$ cat src/rtl/snn_pkg.sv
`default_nettype none
// +------------------------------------------------------------------+
// | snn_pkg                                                          |
// | Shared widths and constants for the SNN spike readout path.      |
// | Rev 1.0 - initial release                                        |
// +------------------------------------------------------------------+
package snn_pkg;

    localparam int SPIKE_W  = 8;
    localparam int TS_W     = 8;
    localparam int ENTRY_W  = TS_W + SPIKE_W;
    localparam logic [7:0] DROP_MAX = 8'hFF;

    // Saturating 8-bit increment used for the drop counter.
    function automatic logic [7:0] sat_inc8(input logic [7:0] value);
        return (value == DROP_MAX) ? value : value + 8'd1;
    endfunction

endpackage
`default_nettype wire

$ cat src/rtl/spike_fifo.sv
`default_nettype none
// +------------------------------------------------------------------+
// | spike_fifo                                                       |
// | Single-clock FIFO with registered read, level count and clear.   |
// | Rev 1.0 - initial release                                        |
// +------------------------------------------------------------------+
module spike_fifo #(
    parameter int WIDTH = 16,
    parameter int DEPTH = 16
) (
    input  logic                     clk,
    input  logic                     rst,
    input  logic                     i_clear,
    input  logic                     i_wr_en,
    input  logic [WIDTH-1:0]         i_wr_data,
    input  logic                     i_rd_en,
    output logic [WIDTH-1:0]         o_rd_data,
    output logic                     o_rd_valid,
    output logic [$clog2(DEPTH):0]   o_level,
    output logic                     o_full,
    output logic                     o_empty,
    output logic                     o_drop
);

    localparam int c_ADDR_W  = $clog2(DEPTH);
    localparam int c_LEVEL_W = c_ADDR_W + 1;

    logic [WIDTH-1:0]     r_mem [DEPTH];
    logic [c_ADDR_W-1:0]  r_wr_ptr;
    logic [c_ADDR_W-1:0]  r_rd_ptr;
    logic [c_LEVEL_W-1:0] r_level;
    logic [WIDTH-1:0]     r_rd_data;
    logic                 r_rd_valid;

    logic w_empty;
    logic w_full;
    logic w_pop;
    logic w_push;

    assign w_empty = (r_level == '0);
    assign w_full  = (r_level == c_LEVEL_W'(DEPTH));
    assign w_pop   = i_rd_en & ~w_empty;
    // A pop in the same cycle frees the slot, so a full FIFO still accepts.
    assign w_push  = i_wr_en & (~w_full | w_pop);
    assign o_drop  = i_wr_en & ~w_push & ~i_clear;

    always_ff @(posedge clk) begin
        if (rst) begin
            r_wr_ptr   <= '0;
            r_rd_ptr   <= '0;
            r_level    <= '0;
            r_rd_data  <= '0;
            r_rd_valid <= 1'b0;
        end else if (i_clear) begin
            r_wr_ptr   <= '0;
            r_rd_ptr   <= '0;
            r_level    <= '0;
            r_rd_valid <= 1'b0;
        end else begin
            r_rd_valid <= w_pop;
            if (w_pop) begin
                r_rd_data <= r_mem[r_rd_ptr];
                r_rd_ptr  <= r_rd_ptr + c_ADDR_W'(1);
            end
            if (w_push) begin
                r_wr_ptr <= r_wr_ptr + c_ADDR_W'(1);
            end
            case ({w_push, w_pop})
                2'b10:   r_level <= r_level + c_LEVEL_W'(1);
                2'b01:   r_level <= r_level - c_LEVEL_W'(1);
                default: r_level <= r_level;
            endcase
        end
    end

    always_ff @(posedge clk) begin
        if (w_push && !i_clear && !rst) begin
            r_mem[r_wr_ptr] <= i_wr_data;
        end
    end

    assign o_rd_data  = r_rd_data;
    assign o_rd_valid = r_rd_valid;
    assign o_level    = r_level;
    assign o_full     = w_full;
    assign o_empty    = w_empty;

endmodule
`default_nettype wire

$ cat src/rtl/spike_event_buffer.sv
`default_nettype none
// +------------------------------------------------------------------+
// | spike_event_buffer                                               |
// | Timestamps layer-2 spike vectors on delay-clock edges and queues |
// | them for the SPI readout path.                                   |
// | Rev 1.0 - initial release                                        |
// +------------------------------------------------------------------+
module spike_event_buffer
    import snn_pkg::*;
#(
    parameter int N_OUT     = SPIKE_W,
    parameter int TS_WIDTH  = TS_W,
    parameter int DEPTH     = 16,
    parameter int SKIP_ZERO = 1
) (
    input  logic                      clk,
    input  logic                      reset,
    input  logic                      enable,
    input  logic                      clear,
    input  logic                      step_clk,
    input  logic [N_OUT-1:0]          spikes_in,
    input  logic                      rd_req,
    output logic [TS_WIDTH+N_OUT-1:0] rd_data,
    output logic                      rd_valid,
    output logic                      empty,
    output logic                      full,
    output logic [$clog2(DEPTH):0]    level,
    output logic                      overflow,
    output logic [7:0]                drop_count
);

    logic                r_step_q;
    logic [TS_WIDTH-1:0] r_ts;
    logic                r_overflow;
    logic [7:0]          r_drop_count;

    logic w_tick;
    logic w_zero;
    logic w_wr;
    logic w_drop;

    assign w_tick = step_clk & ~r_step_q & enable;
    assign w_zero = (spikes_in == '0);
    assign w_wr   = w_tick & ~((SKIP_ZERO != 0) & w_zero);

    // Edge register tracks step_clk even while capture is disabled.
    always_ff @(posedge clk) begin
        if (reset) begin
            r_step_q <= 1'b0;
        end else begin
            r_step_q <= step_clk;
        end
    end

    always_ff @(posedge clk) begin
        if (reset || clear) begin
            r_ts         <= '0;
            r_overflow   <= 1'b0;
            r_drop_count <= '0;
        end else begin
            if (w_tick) begin
                r_ts <= r_ts + TS_WIDTH'(1);
            end
            if (w_drop) begin
                r_overflow   <= 1'b1;
                r_drop_count <= sat_inc8(r_drop_count);
            end
        end
    end

    spike_fifo #(
        .WIDTH (TS_WIDTH + N_OUT),
        .DEPTH (DEPTH)
    ) u_fifo (
        .clk        (clk),
        .rst        (reset),
        .i_clear    (clear),
        .i_wr_en    (w_wr),
        .i_wr_data  ({r_ts, spikes_in}),
        .i_rd_en    (rd_req),
        .o_rd_data  (rd_data),
        .o_rd_valid (rd_valid),
        .o_level    (level),
        .o_full     (full),
        .o_empty    (empty),
        .o_drop     (w_drop)
    );

    assign overflow   = r_overflow;
    assign drop_count = r_drop_count;

endmodule
`default_nettype wire

$ cat config.mk
export PLATFORM = ihp-sg13g2
export DESIGN_NAME = spike_event_buffer
export DESIGN_NICKNAME = d
export VERILOG_FILES = /design/src/rtl/snn_pkg.sv /design/src/rtl/spike_fifo.sv /design/src/rtl/spike_event_buffer.sv
export SDC_FILE = /design/constraint.sdc
export NUM_CORES = 1
export LEC_CHECK = 0
export ABC_CLOCK_PERIOD_IN_PS = 1600
export BUFFER_PORTS_ARGS = -buffer_cell sg13g2_buf_2
export CORE_MARGIN = 25
export CORE_UTILIZATION = 35
export CTS_CLUSTER_SIZE = 5
export DETAILED_ROUTE_END_ITERATION = 10
export GPL_TIMING_DRIVEN = 0
export SETUP_SLACK_MARGIN = 0.4
export SYNTH_ARGS = -nofsm -noshare
export SYNTH_HDL_FRONTEND = slang
export SYNTH_SLANG_ARGS = --single-unit
$ cat constraint.sdc
create_clock -name clk -period 1.6 [get_ports clk]
set_clock_uncertainty 0.2 [all_clocks]
set_input_delay 0.24 -clock clk [delete_from_list [all_inputs] [get_ports clk]]
set_output_delay 0.24 -clock clk [all_outputs]
set_load 0.005 [all_outputs]
==> metrics.txt, run 1 <==
outcome=finished, violations left; failing checks=negative hold slack, max-fanout violations, negative setup slack; Worst Max-Slew Pin Slew=0.3051 ns; Post-Route WL=54680 µm; TritonCTS clock tree=done; DR DRC count=0; # Taps=0; Inserted Diodes=0; crit path DAT=1.82 ns; hold_ws=-0.02472 ns; GR Util Metal4=0.002806; fin cells=1575; routed vias/inst=5.869; placed cells=1381; Max VDD drop=5.291 mV; RD Place Congestion=0.4694; CP Buf/Inv Count=6; maxcap violations=0; cell area power density=577.2 mW/mm²; most used cell, CP=buf_16; cell taking the most area after synthesis=dfrbpq_1; Clock H-tree levels=4; Metal3 usage=0.1037; share of layout cells above drive strength 1=0.2292; root buffer cell=buf_8; I/O pin total=47; peak fanout along the critical path=8; WL/cell=34.71 µm; Tcrit/Tclk final=1.091; worst hold-check path type=input port to flip-flop; Yosys top cell area share=0.5790; die area=0.1031 mm²; Synth Warn #=1; # nets final=1581; CTS hold repair buffers=14; leakage=2606 nW; max-slew violations=0; startpoint types=flip-flop; GRT Metal2 Usage=0.1725; Syn Area/Cell=26.44 µm²; Mapped Cells=973; I/O Buffers=38; CP max-delay cell=dfrbpq_2; max-fanout violation count=1; RSZ-0062 raised after global routing=true; Seq/Total Area, Yosys=0.5790; Initial Util=0.3547; Pre-antenna DRT Iters=4; initial antenna violation count=0; Relative slew margins=0.8783; chip height=321.1 µm; CP Cell Sequence=nor2b_1 > a221oi_1 > buf_4 > buf_8 > buf_16 > nand4_1 > buf_8 > buf_16 > buf_16 > mux2_1; Max Freq=572.9 MHz; most common cell in the netlist=dfrbpq_1; mapped cell area=0.02572 mm²; Fillers=3658; gr ovfl total=0; Synth Flop Type=dfrbpq_1; Routed Antenna Nets=0; CTS Sinks=304; largest net degree at the start of global routing=17; First DRT Iteration DRCs=550; clk buf depth=3; Final Hold Fails=1; core region area=0.07253 mm²; DP Wirelength=37420 µm; Largest stage delay, worst path=0.20 ns; Setup CP Type=flip-flop to flip-flop; first-pass GRT wire length=78430 µm; area grow syn2layout=43.71%; register bit count reported by yosys=304; required time of the critical path=1.67 ns; Worst Setup Slack, final=-0.1456 ns; Placement Setup Slack=-0.7673 ns; top post-synthesis cells by count=dfrbpq_1, mux2_1, mux4_1; via count=9243; worst skew pair latency=0.39 ns; vias in the first global route=9741; Worst Setup End Kind=flip-flop; row count=71; Total GRT Usage=0.06793; Die Span X=321.1 µm; Final setup viols=209; busiest grt layer=Metal2; minimum clock period=1.746 ns; cts bufs inserted=78; Top Family by Delay on Critical Path=buffers and inverters; Util after Layout=0.5097; top cells by area, synth=dfrbpq_1, mux2_1, mux4_1; clk slew on worst S/H paths=0.02 ns; Yosys cell types=36
## area by class of cell
type                    instances  area, µm²  share of cell area
plain buffers                 107       2284             0.06179
flip-flops and latches        304      14910              0.4034
clock inverters                 1      5.443           0.0001472
clock buffers                  87       3696             0.09998
multi-input cells             551       9491              0.2567
tie cells                     304       2206             0.05968
inverters                      10      59.88            0.001620
repair buffers                211       4313              0.1167
## sequential cells by signal, summed over array words and instances, names as in the netlist
register / count
u_fifo.o_rd_valid: 1
r_ts: 8
overflow: 1
u_fifo.o_rd_data: 16
u_fifo.r_wr_ptr: 4
u_fifo.r_rd_ptr: 4
u_fifo.o_level: 5
u_fifo.r_mem: 256
r_step_q: 1
drop_count: 8
## worst paths after layout
| check | start | endpoint | slack [ns] | cells after the start |
|---|---|---|---|---|
| max | u_fifo.o_level[4] | u_fifo.r_mem[15][9] | -0.15 | 10 |
| min | clear | drop_count[6] | -0.02 | 4 |
| max reg2reg | u_fifo.o_level[4] | u_fifo.r_mem[15][9] | -0.15 | 10 |
| min reg2reg | u_fifo.r_mem[7][8] | u_fifo.r_mem[7][8] | 0.08 | 2 |
## what timing repair did
item | 4_1_cts | 5_1_grt
hold endpoints to repair | 68 | 1
pin swaps | 16 | 31
setup endpoints to repair | 305 | 315
gates resized for setup | 211 | 115
setup buffers | 55 | 37
## power by group
group / switching (W) / total (W) / internal, W
clock: 0.00293 / 0.0103 / 0.00733
combinational: 0.000310 / 0.000634 / 0.000324
sequential: 0.0000279 / 0.0104 / 0.0104
## placed cells by master (no fill, tap or decap), types with 8 or more instances in the layout
| master | n |
|---|---|
| a21o_1 | 19 |
| a21oi_1 | 10 |
| a21oi_2 | 16 |
| a22oi_1 | 32 |
| and2_1 | 8 |
| buf_1 | 84 |
| buf_16 | 149 |
| buf_2 | 59 |
| buf_4 | 19 |
| buf_8 | 80 |
| dfrbpq_1 | 293 |
| dfrbpq_2 | 11 |
| dlygate4sd3_1 | 13 |
| inv_1 | 10 |
| mux2_1 | 242 |
| mux4_1 | 64 |
| nand2_1 | 9 |
| nand2_2 | 14 |
| nand3_1 | 21 |
| nand4_1 | 18 |
| nor2_1 | 25 |
| o21ai_1 | 20 |
| tiehi | 304 |
| xnor2_1 | 8 |
| xor2_1 | 14 |
## metrics by stage
stage	instance area [µm²]	hold WS, ns	TNS, ns	total power [W]
6_report	36970	-0.02472	-13.52	0.02134
5_1_grt	36970	-0.03135	-26.19	0.02178
4_1_cts	35540	-0.05130	-4.201	0.02128
3_5_place_dp	29440	0.07758	-85.16	0.01101
3_3_place_gp	28960	0.07267	-18.95	0.01098
2_1_floorplan	28610	0.06187	0	0.01087
## tightest hold or removal path, delay by kind of cell
| family | cells | cell delay, ns |
|---|---|---|
| AOI/OAI and AO/OA | 2 | 0.10 |
| and+or+nand+nor | 1 | 0.12 |
| buffers and inverters | 1 | 0.07 |
## logic make-up after synthesis
logic type / count (synthesis) / share of synthesized area
and+or+nand+nor: 125 / 0.04415
buffers and inverters: 117 / 0.05840
other: 1 / 0.0002821
DFF: 304 / 0.5790
xor gates and xnor gates: 22 / 0.01241
AOI/OAI and AO/OA: 98 / 0.04030
muxes: 306 / 0.2655
## layer usage
metal	wire [µm]	up-vias
Metal1	-	4785
Metal2	30810	4297
Metal3	22540	161
Metal4	1321	0
Metal5	0	-
Power figures use the tool's default switching activity.
==> run 2: changes to the inputs <==
==> constraint.sdc (replaced) <==
create_clock -name clk -period 1.6 [get_ports clk]
set_clock_uncertainty 0.2 [all_clocks]
set_input_delay 0.32 -clock clk [delete_from_list [all_inputs] [get_ports clk]]
set_output_delay 0.32 -clock clk [all_outputs]
set_load 0.005 [all_outputs]
==> run 2 against run 1 <==
The flow finishes with violations (max-fanout violations, negative setup slack). Critical endpoint is now u_fifo.r_mem[4][7]. Non-clock buffer count up 30. Power is 0.38% lower. Setup slack worse by 0.0014 ns. Combinational power up 2%. Final area up 1.3%. Largest cell class unchanged. Sequential power barely moved. Cell count grew 1.7%. Fmax about the same. Register-to-register slack barely moved. Sequential share of layout area fell by 0.50 points. Via count grew 0.53%. Clock power barely moved.
==> metrics.txt, run 2 (synthesized netlist as in run 1, its figures left out) <==
Max VDD drop=7.554 mV (was 5.291 mV); failing checks=max-fanout violations, negative setup slack (was negative hold slack, max-fanout violations, negative setup slack); Largest stage delay, worst path=0.19 ns (was 0.20 ns); Worst Max-Slew Pin Slew=0.4091 ns (was 0.3051 ns); Final Hold Fails=0 (was 1); row count=71 (unchanged); CP startpoint=r_step_q (was u_fifo.o_level[4]); Total GRT Usage=0.06690 (was 0.06793); RD Place Congestion=0.4743 (was 0.4694); placed cells=1381 (unchanged); required time of the critical path=1.68 ns (was 1.67 ns); max-slew violations=0 (unchanged); worst hold-check path type=input port to flip-flop (unchanged); CP max-delay cell=nand3_1 (was dfrbpq_2); RR Startpoint=r_step_q (was u_fifo.o_level[4]); Die Span X=321.1 µm (unchanged); Pre-antenna DRT Iters=4 (unchanged); share of layout cells above drive strength 1=0.2316 (was 0.2292); Initial Util=0.3547 (unchanged); Final setup viols=211 (was 209); max-fanout violation count=1 (unchanged); Util after Layout=0.5164 (was 0.5097); Relative slew margins=0.8368 (was 0.8783); cts bufs inserted=78 (unchanged); outcome=finished, violations left (unchanged); DP Wirelength=35950 µm (was 37420 µm); Tcrit/Tclk final=1.092 (was 1.091); Metal3 usage=0.1077 (was 0.1037); peak fanout along the critical path=4 (was 8); first-pass GRT wire length=78010 µm (was 78430 µm); die area=0.1031 mm² (unchanged); Biggest register=u_fifo.r_mem (unchanged); chip height=321.1 µm (unchanged); core region area=0.07253 mm² (unchanged); vias in the first global route=10020 (was 9741); Worst R2R Setup Slack=-0.15 ns (about the same); gr ovfl total=0 (unchanged); WL Metal3=23110 µm (was 22540 µm); Placement Setup Slack=-0.7655 ns (was -0.7673 ns); Routed Antenna Nets=0 (unchanged); Max Freq=572.4 MHz (was 572.9 MHz); I/O Buffers=38 (unchanged); Worst Setup Slack, final=-0.1470 ns (was -0.1456 ns); cell area power density=567.6 mW/mm² (was 577.2 mW/mm²); First DRT Iteration DRCs=333 (was 550); worst skew pair latency=0.40 ns (was 0.39 ns); routed vias/inst=5.800 (was 5.869); initial antenna violation count=0 (unchanged); # nets final=1611 (was 1581); WL Metal2=29570 µm (was 30810 µm); number of flip-flops under the largest register name=256 (unchanged); most frequent cells in the layout=tiehi, dfrbpq_1, mux2_1 (unchanged); fin cells=1602 (was 1575); clk slew on worst S/H paths=0.02 ns (about the same); Fillers=3619 (was 3658); largest net degree at the start of global routing=17 (unchanged); busiest grt layer=Metal2 (unchanged); maxcap violations=0 (unchanged); area grow syn2layout=45.58% (was 43.71%); I/O pin total=47 (unchanged); DR DRC count=0 (unchanged); CP Cell Sequence=nand3b_1 > buf_4 > a221oi_1 > buf_4 > buf_8 > buf_16 > nand3_1 > buf_8 > buf_16 > buf_2 > mux2_1 (was nor2b_1 > a221oi_1 > buf_4 > buf_8 > buf_16 > nand4_1 > buf_8 > buf_16 > buf_16 > mux2_1); GRT Metal2 Usage=0.1641 (was 0.1725); CTS Sinks=304 (unchanged); TritonCTS clock tree=done (unchanged); Setup CP Type=flip-flop to flip-flop (unchanged); Metal4 Wirelength=1017 µm (was 1321 µm); GR Util Metal4=0.001362 (was 0.002806); Inserted Diodes=0 (unchanged); Worst Setup End Kind=flip-flop (unchanged); via count=9292 (was 9243); most common cell after layout, fill and taps aside=tiehi (unchanged); RSZ-0062 raised after global routing=true (unchanged); CTS hold repair buffers=10 (was 14); root buffer cell=buf_8 (unchanged); leakage=2586 nW (was 2606 nW); WL/cell=33.52 µm (was 34.71 µm); startpoint types=flip-flop (unchanged); clk buf depth=3 (unchanged); crit path DAT=1.82 ns (about the same); # Taps=0 (unchanged); Clock H-tree levels=4 (unchanged); min-delay src=rd_req (was clear); Post-Route WL=53700 µm (was 54680 µm); minimum clock period=1.747 ns (was 1.746 ns)
-- run 2: cell types whose count changed in the layout (fill, tap and decap cells not counted), moves of 3 or more --
cell,previous run,this run
buf_1,84,112
buf_16,149,161
buf_2,59,62
buf_4,19,15
buf_8,80,72
dfrbpq_1,293,288
dfrbpq_2,11,16
dlygate4sd3_1,13,10
nand2_1,9,5
nand2_2,14,18
-- run 2: routing by layer --
| layer | vias to the layer above | share of wire |
|---|---|---|
| Metal1 | 4843 | - |
| Metal2 | 4324 | 0.55 |
| Metal3 | 123 | 0.43 |
| Metal4 | 2 | 0.019 |
| Metal5 | - | 0.000037 |
-- run 2: repair_timing --
item | 4_1_cts | 5_1_grt
setup buffers | 99 | 27
cloned | 0 | 0
pin swaps | 38 | 19
gates resized for setup | 294 | 45
hold endpoints to repair | 51 | 1
endpoints found under the setup margin | 335 | 336
-- run 2: critical path, delay by kind of cell (launching register included) --
family / cells / cell delay (ns)
muxes: 1 / 0.13
DFF: 1 / 0.16
and+or+nand+nor: 2 / 0.31
AOI/OAI and AO/OA: 1 / 0.10
buffers and inverters: 7 / 0.73
-- run 2: final timing paths --
path                         to  cells after the start
min reg2reg  u_fifo.r_mem[8][8]                      2
max          u_fifo.r_mem[4][7]                     11
max reg2reg  u_fifo.r_mem[4][7]                     11
min                    overflow                      4
-- run 2: power breakdown --
group          internal [W]  switching, W
logic              0.000337      0.000311
clock network       0.00731       0.00286
registers            0.0104     0.0000277
-- run 2: area by class of cell --
type / count / area [µm²] / area share
Buffer: 107 / 2315 / 0.06182
Clock buffer: 84 / 3674 / 0.09811
Clock inverter: 1 / 5.443 / 0.0001453
Inverter: 10 / 67.13 / 0.001793
Multi-Input combinational cell: 551 / 9493 / 0.2535
Sequential cell: 304 / 14920 / 0.3984
Tie cell: 304 / 2206 / 0.05891
Timing Repair Buffer: 241 / 4768 / 0.1273
-- run 2: metrics by stage --
stage / power (W) / setup TNS, ns / hold WS [ns] / area, µm²
2_1_floorplan: 0.01087 / 0 / 0.06187 / 28610
3_3_place_gp: 0.01098 / -31.81 / 0.07174 / 28960
3_5_place_dp: 0.01101 / -102.36 / 0.07818 / 29440
4_1_cts: 0.02126 / -4.983 / -0.01020 / 36650
5_1_grt: 0.02168 / -31.78 / -0.01653 / 37450
6_report: 0.02126 / -11.45 / 0.007924 / 37450
==> run 3: changes to the inputs <==
GPL_TIMING_DRIVEN = unset   (was 0)
==> run 3 against run 2 <==
Clock power barely moved. The run ends with negative hold slack, max-fanout violations, negative setup slack unresolved. Sequential power about the same. Critical endpoint is now u_fifo.r_wr_ptr[0]. Critical path depth up 1. First-iteration DRC count shrank 5.7%. Global-route usage shrank 0.45 points. Flip-flop and latch count unchanged. Critical path type unchanged.
==> metrics.txt, run 3 (synthesized netlist as in run 1, its figures left out) <==
Crit Reg-Reg Endpoint=u_fifo.r_wr_ptr[0] (was u_fifo.r_mem[4][7]); Die Span X=321.1 µm (unchanged); clk buf depth=3 (unchanged); I/O Buffers=46 (was 38); # Taps=0 (unchanged); CTS Sinks=304 (unchanged); I/O pin total=47 (unchanged); die area=0.1031 mm² (unchanged); hold_ws=-0.002096 ns (was 0.007924 ns); R2R depth=12 (was 11); initial antenna violation count=0 (unchanged); Routed Antenna Nets=0 (unchanged); Clock H-tree levels=4 (unchanged); Inserted Diodes=0 (unchanged); row count=71 (unchanged); Final setup viols=29 (was 211); DP Wirelength=34280 µm (was 35950 µm); Worst R2R Setup Slack=-0.07 ns (was -0.15 ns); Setup CP Type=flip-flop to flip-flop (unchanged); max-fanout violation count=1 (unchanged); Worst Max-Slew Pin Slew=0.2575 ns (was 0.4091 ns); maxcap violations=0 (unchanged); required time of the critical path=1.68 ns (about the same); WL/cell=31.19 µm (was 33.52 µm); area grow syn2layout=37.26% (was 45.58%); Util after Layout=0.4869 (was 0.5164); number of flip-flops under the largest register name=256 (unchanged); worst skew pair latency=0.40 ns (about the same); outcome=finished, violations left (unchanged); CP startpoint=u_fifo.o_level[3] (was r_step_q); share of layout cells above drive strength 1=0.2181 (was 0.2316); max-slew violations=0 (unchanged); TritonCTS clock tree=done (unchanged); cell area power density=600.4 mW/mm² (was 567.6 mW/mm²); RD Place Congestion=0.4751 (was 0.4743); RSZ-0062 raised after global routing=true (unchanged); chip height=321.1 µm (unchanged); CTS hold repair buffers=3 (was 10); clk slew on worst S/H paths=0.02 ns (about the same); Multi-input gate area=0.009497 mm² (was 0.009493 mm²); First DRT Iteration DRCs=314 (was 333); crit path to=u_fifo.r_wr_ptr[0] (was u_fifo.r_mem[4][7]); Relative slew margins=0.8973 (was 0.8368); Placement Cell Area=0.02939 mm² (was 0.02944 mm²); Worst Setup End Kind=flip-flop (unchanged); minimum clock period=1.674 ns (was 1.747 ns); largest net degree at the start of global routing=17 (unchanged); Max VDD drop=8.410 mV (was 7.554 mV); Fillers=3820 (was 3619); Total GRT Usage=0.06240 (was 0.06690); Seq. cell area=0.01493 mm² (was 0.01492 mm²); startpoint types=flip-flop (unchanged); Final Hold Fails=1 (was 0); gr ovfl total=0 (unchanged); crit path DAT=1.75 ns (was 1.82 ns); Tcrit/Tclk final=1.046 (was 1.092); Initial Util=0.3547 (unchanged); most frequent cells in the layout=tiehi, dfrbpq_1, mux2_1 (unchanged); Post-Route WL=49340 µm (was 53700 µm); DR DRC count=0 (unchanged); routed vias/inst=5.681 (was 5.800); core region area=0.07253 mm² (unchanged); Biggest register=u_fifo.r_mem (unchanged); most common cell after layout, fill and taps aside=tiehi (unchanged); Pre-antenna DRT Iters=4 (unchanged); via count=8987 (was 9292); RR Startpoint=u_fifo.o_level[3] (was r_step_q); first-pass GRT wire length=73970 µm (was 78010 µm); failing checks=negative hold slack, max-fanout violations, negative setup slack (was max-fanout violations, negative setup slack); root buffer cell=buf_8 (unchanged); Max Freq=597.5 MHz (was 572.4 MHz); worst hold-check path type=input port to flip-flop (unchanged); cts bufs inserted=78 (unchanged); vias in the first global route=9913 (was 10020); peak fanout along the critical path=5 (was 4); # nets final=1592 (was 1611); Final Instance Area=0.03531 mm² (was 0.03745 mm²); leakage=2647 nW (was 2586 nW); Worst Setup Slack, final=-0.07355 ns (was -0.1470 ns)
[run 3: cell count changes in the layout (fill, tap and decap cells not counted), sizes merged]
cell	previous run	this run
dlygate4sd2	0	1
dlygate4sd3	10	2
buf	422	409
[run 3: what timing repair did]
| item | CTS | global route |
|---|---|---|
| gates resized for setup | 149 | 39 |
| setup buffers | 63 | 20 |
| endpoints found under the hold margin | 3 | 1 |
| endpoints found under the setup margin | 333 | 337 |
| pin swaps | 32 | 10 |
[run 3: metal layers]
metal	vias up	global-route usage	routed length, µm
Metal1	4794	-	-
Metal5	-	0	0
Metal3	95	0.1039	21980
Metal2	4098	0.1501	26730
Metal4	0	0	634
[run 3: final cells by class]
cell class | instances | share of cell area
clock buffers | 83 | 0.1038
clock inverters | 1 | 0.0001542
tie cells | 304 | 0.06248
multi-input cells | 551 | 0.2689
flip-flops and latches | 304 | 0.4229
repair buffers | 329 | 0.1399
inverters | 10 | 0.001747
[run 3: power by group]
group	switching, W	internal, W
Clock	0.00287	0.00730
Sequential	0.0000287	0.0104
Combinational	0.000294	0.000285
Total	0.00320	0.0180
[run 3: how the worst min path moves through the flow]
stage / slack, ns / start / to / depth (start not counted)
finish: -0.002 / rd_req / overflow / 4
global route: -0.03 / rd_req / overflow / 4
CTS: -0.04 / rd_req / overflow / 4
detailed placement: 0.08 / u_fifo.r_mem[11][8] / u_fifo.r_mem[11][8] / 2
global placement: 0.07 / u_fifo.r_mem[8][8] / u_fifo.r_mem[8][8] / 2
floorplan: 0.06 / u_fifo.r_mem[13][8] / u_fifo.r_mem[13][8] / 2
[run 3: per-stage QoR]
| step | setup TNS, ns | total power [W] | setup WS (ns) | instances |
|---|---|---|---|---|
| 3_5_place_dp | -51.66 | 0.01100 | -0.2816 | 1412 |
| 2_1_floorplan | 0 | 0.01087 | 0.01553 | 1276 |
| 5_1_grt | -10.73 | 0.02167 | -0.1682 | 1582 |
| 6_report | -0.3483 | 0.02120 | -0.07355 | 1582 |
| 3_3_place_gp | -52.34 | 0.01099 | -0.3092 | 1412 |
| 4_1_cts | -1.399 | 0.02126 | -0.07302 | 1562 |
[run 3: worst max-delay path, cell delays in order, from the launching register on]
cell,delay (ns)
dfrbpq_2,0.18
buf_2,0.07
nor4_2,0.18
a221oi_1,0.16
buf_8,0.12
buf_8,0.08
buf_1,0.08
buf_1,0.07
buf_2,0.08
buf_1,0.09
buf_1,0.08
xnor2_1,0.10
nor2_1,0.06
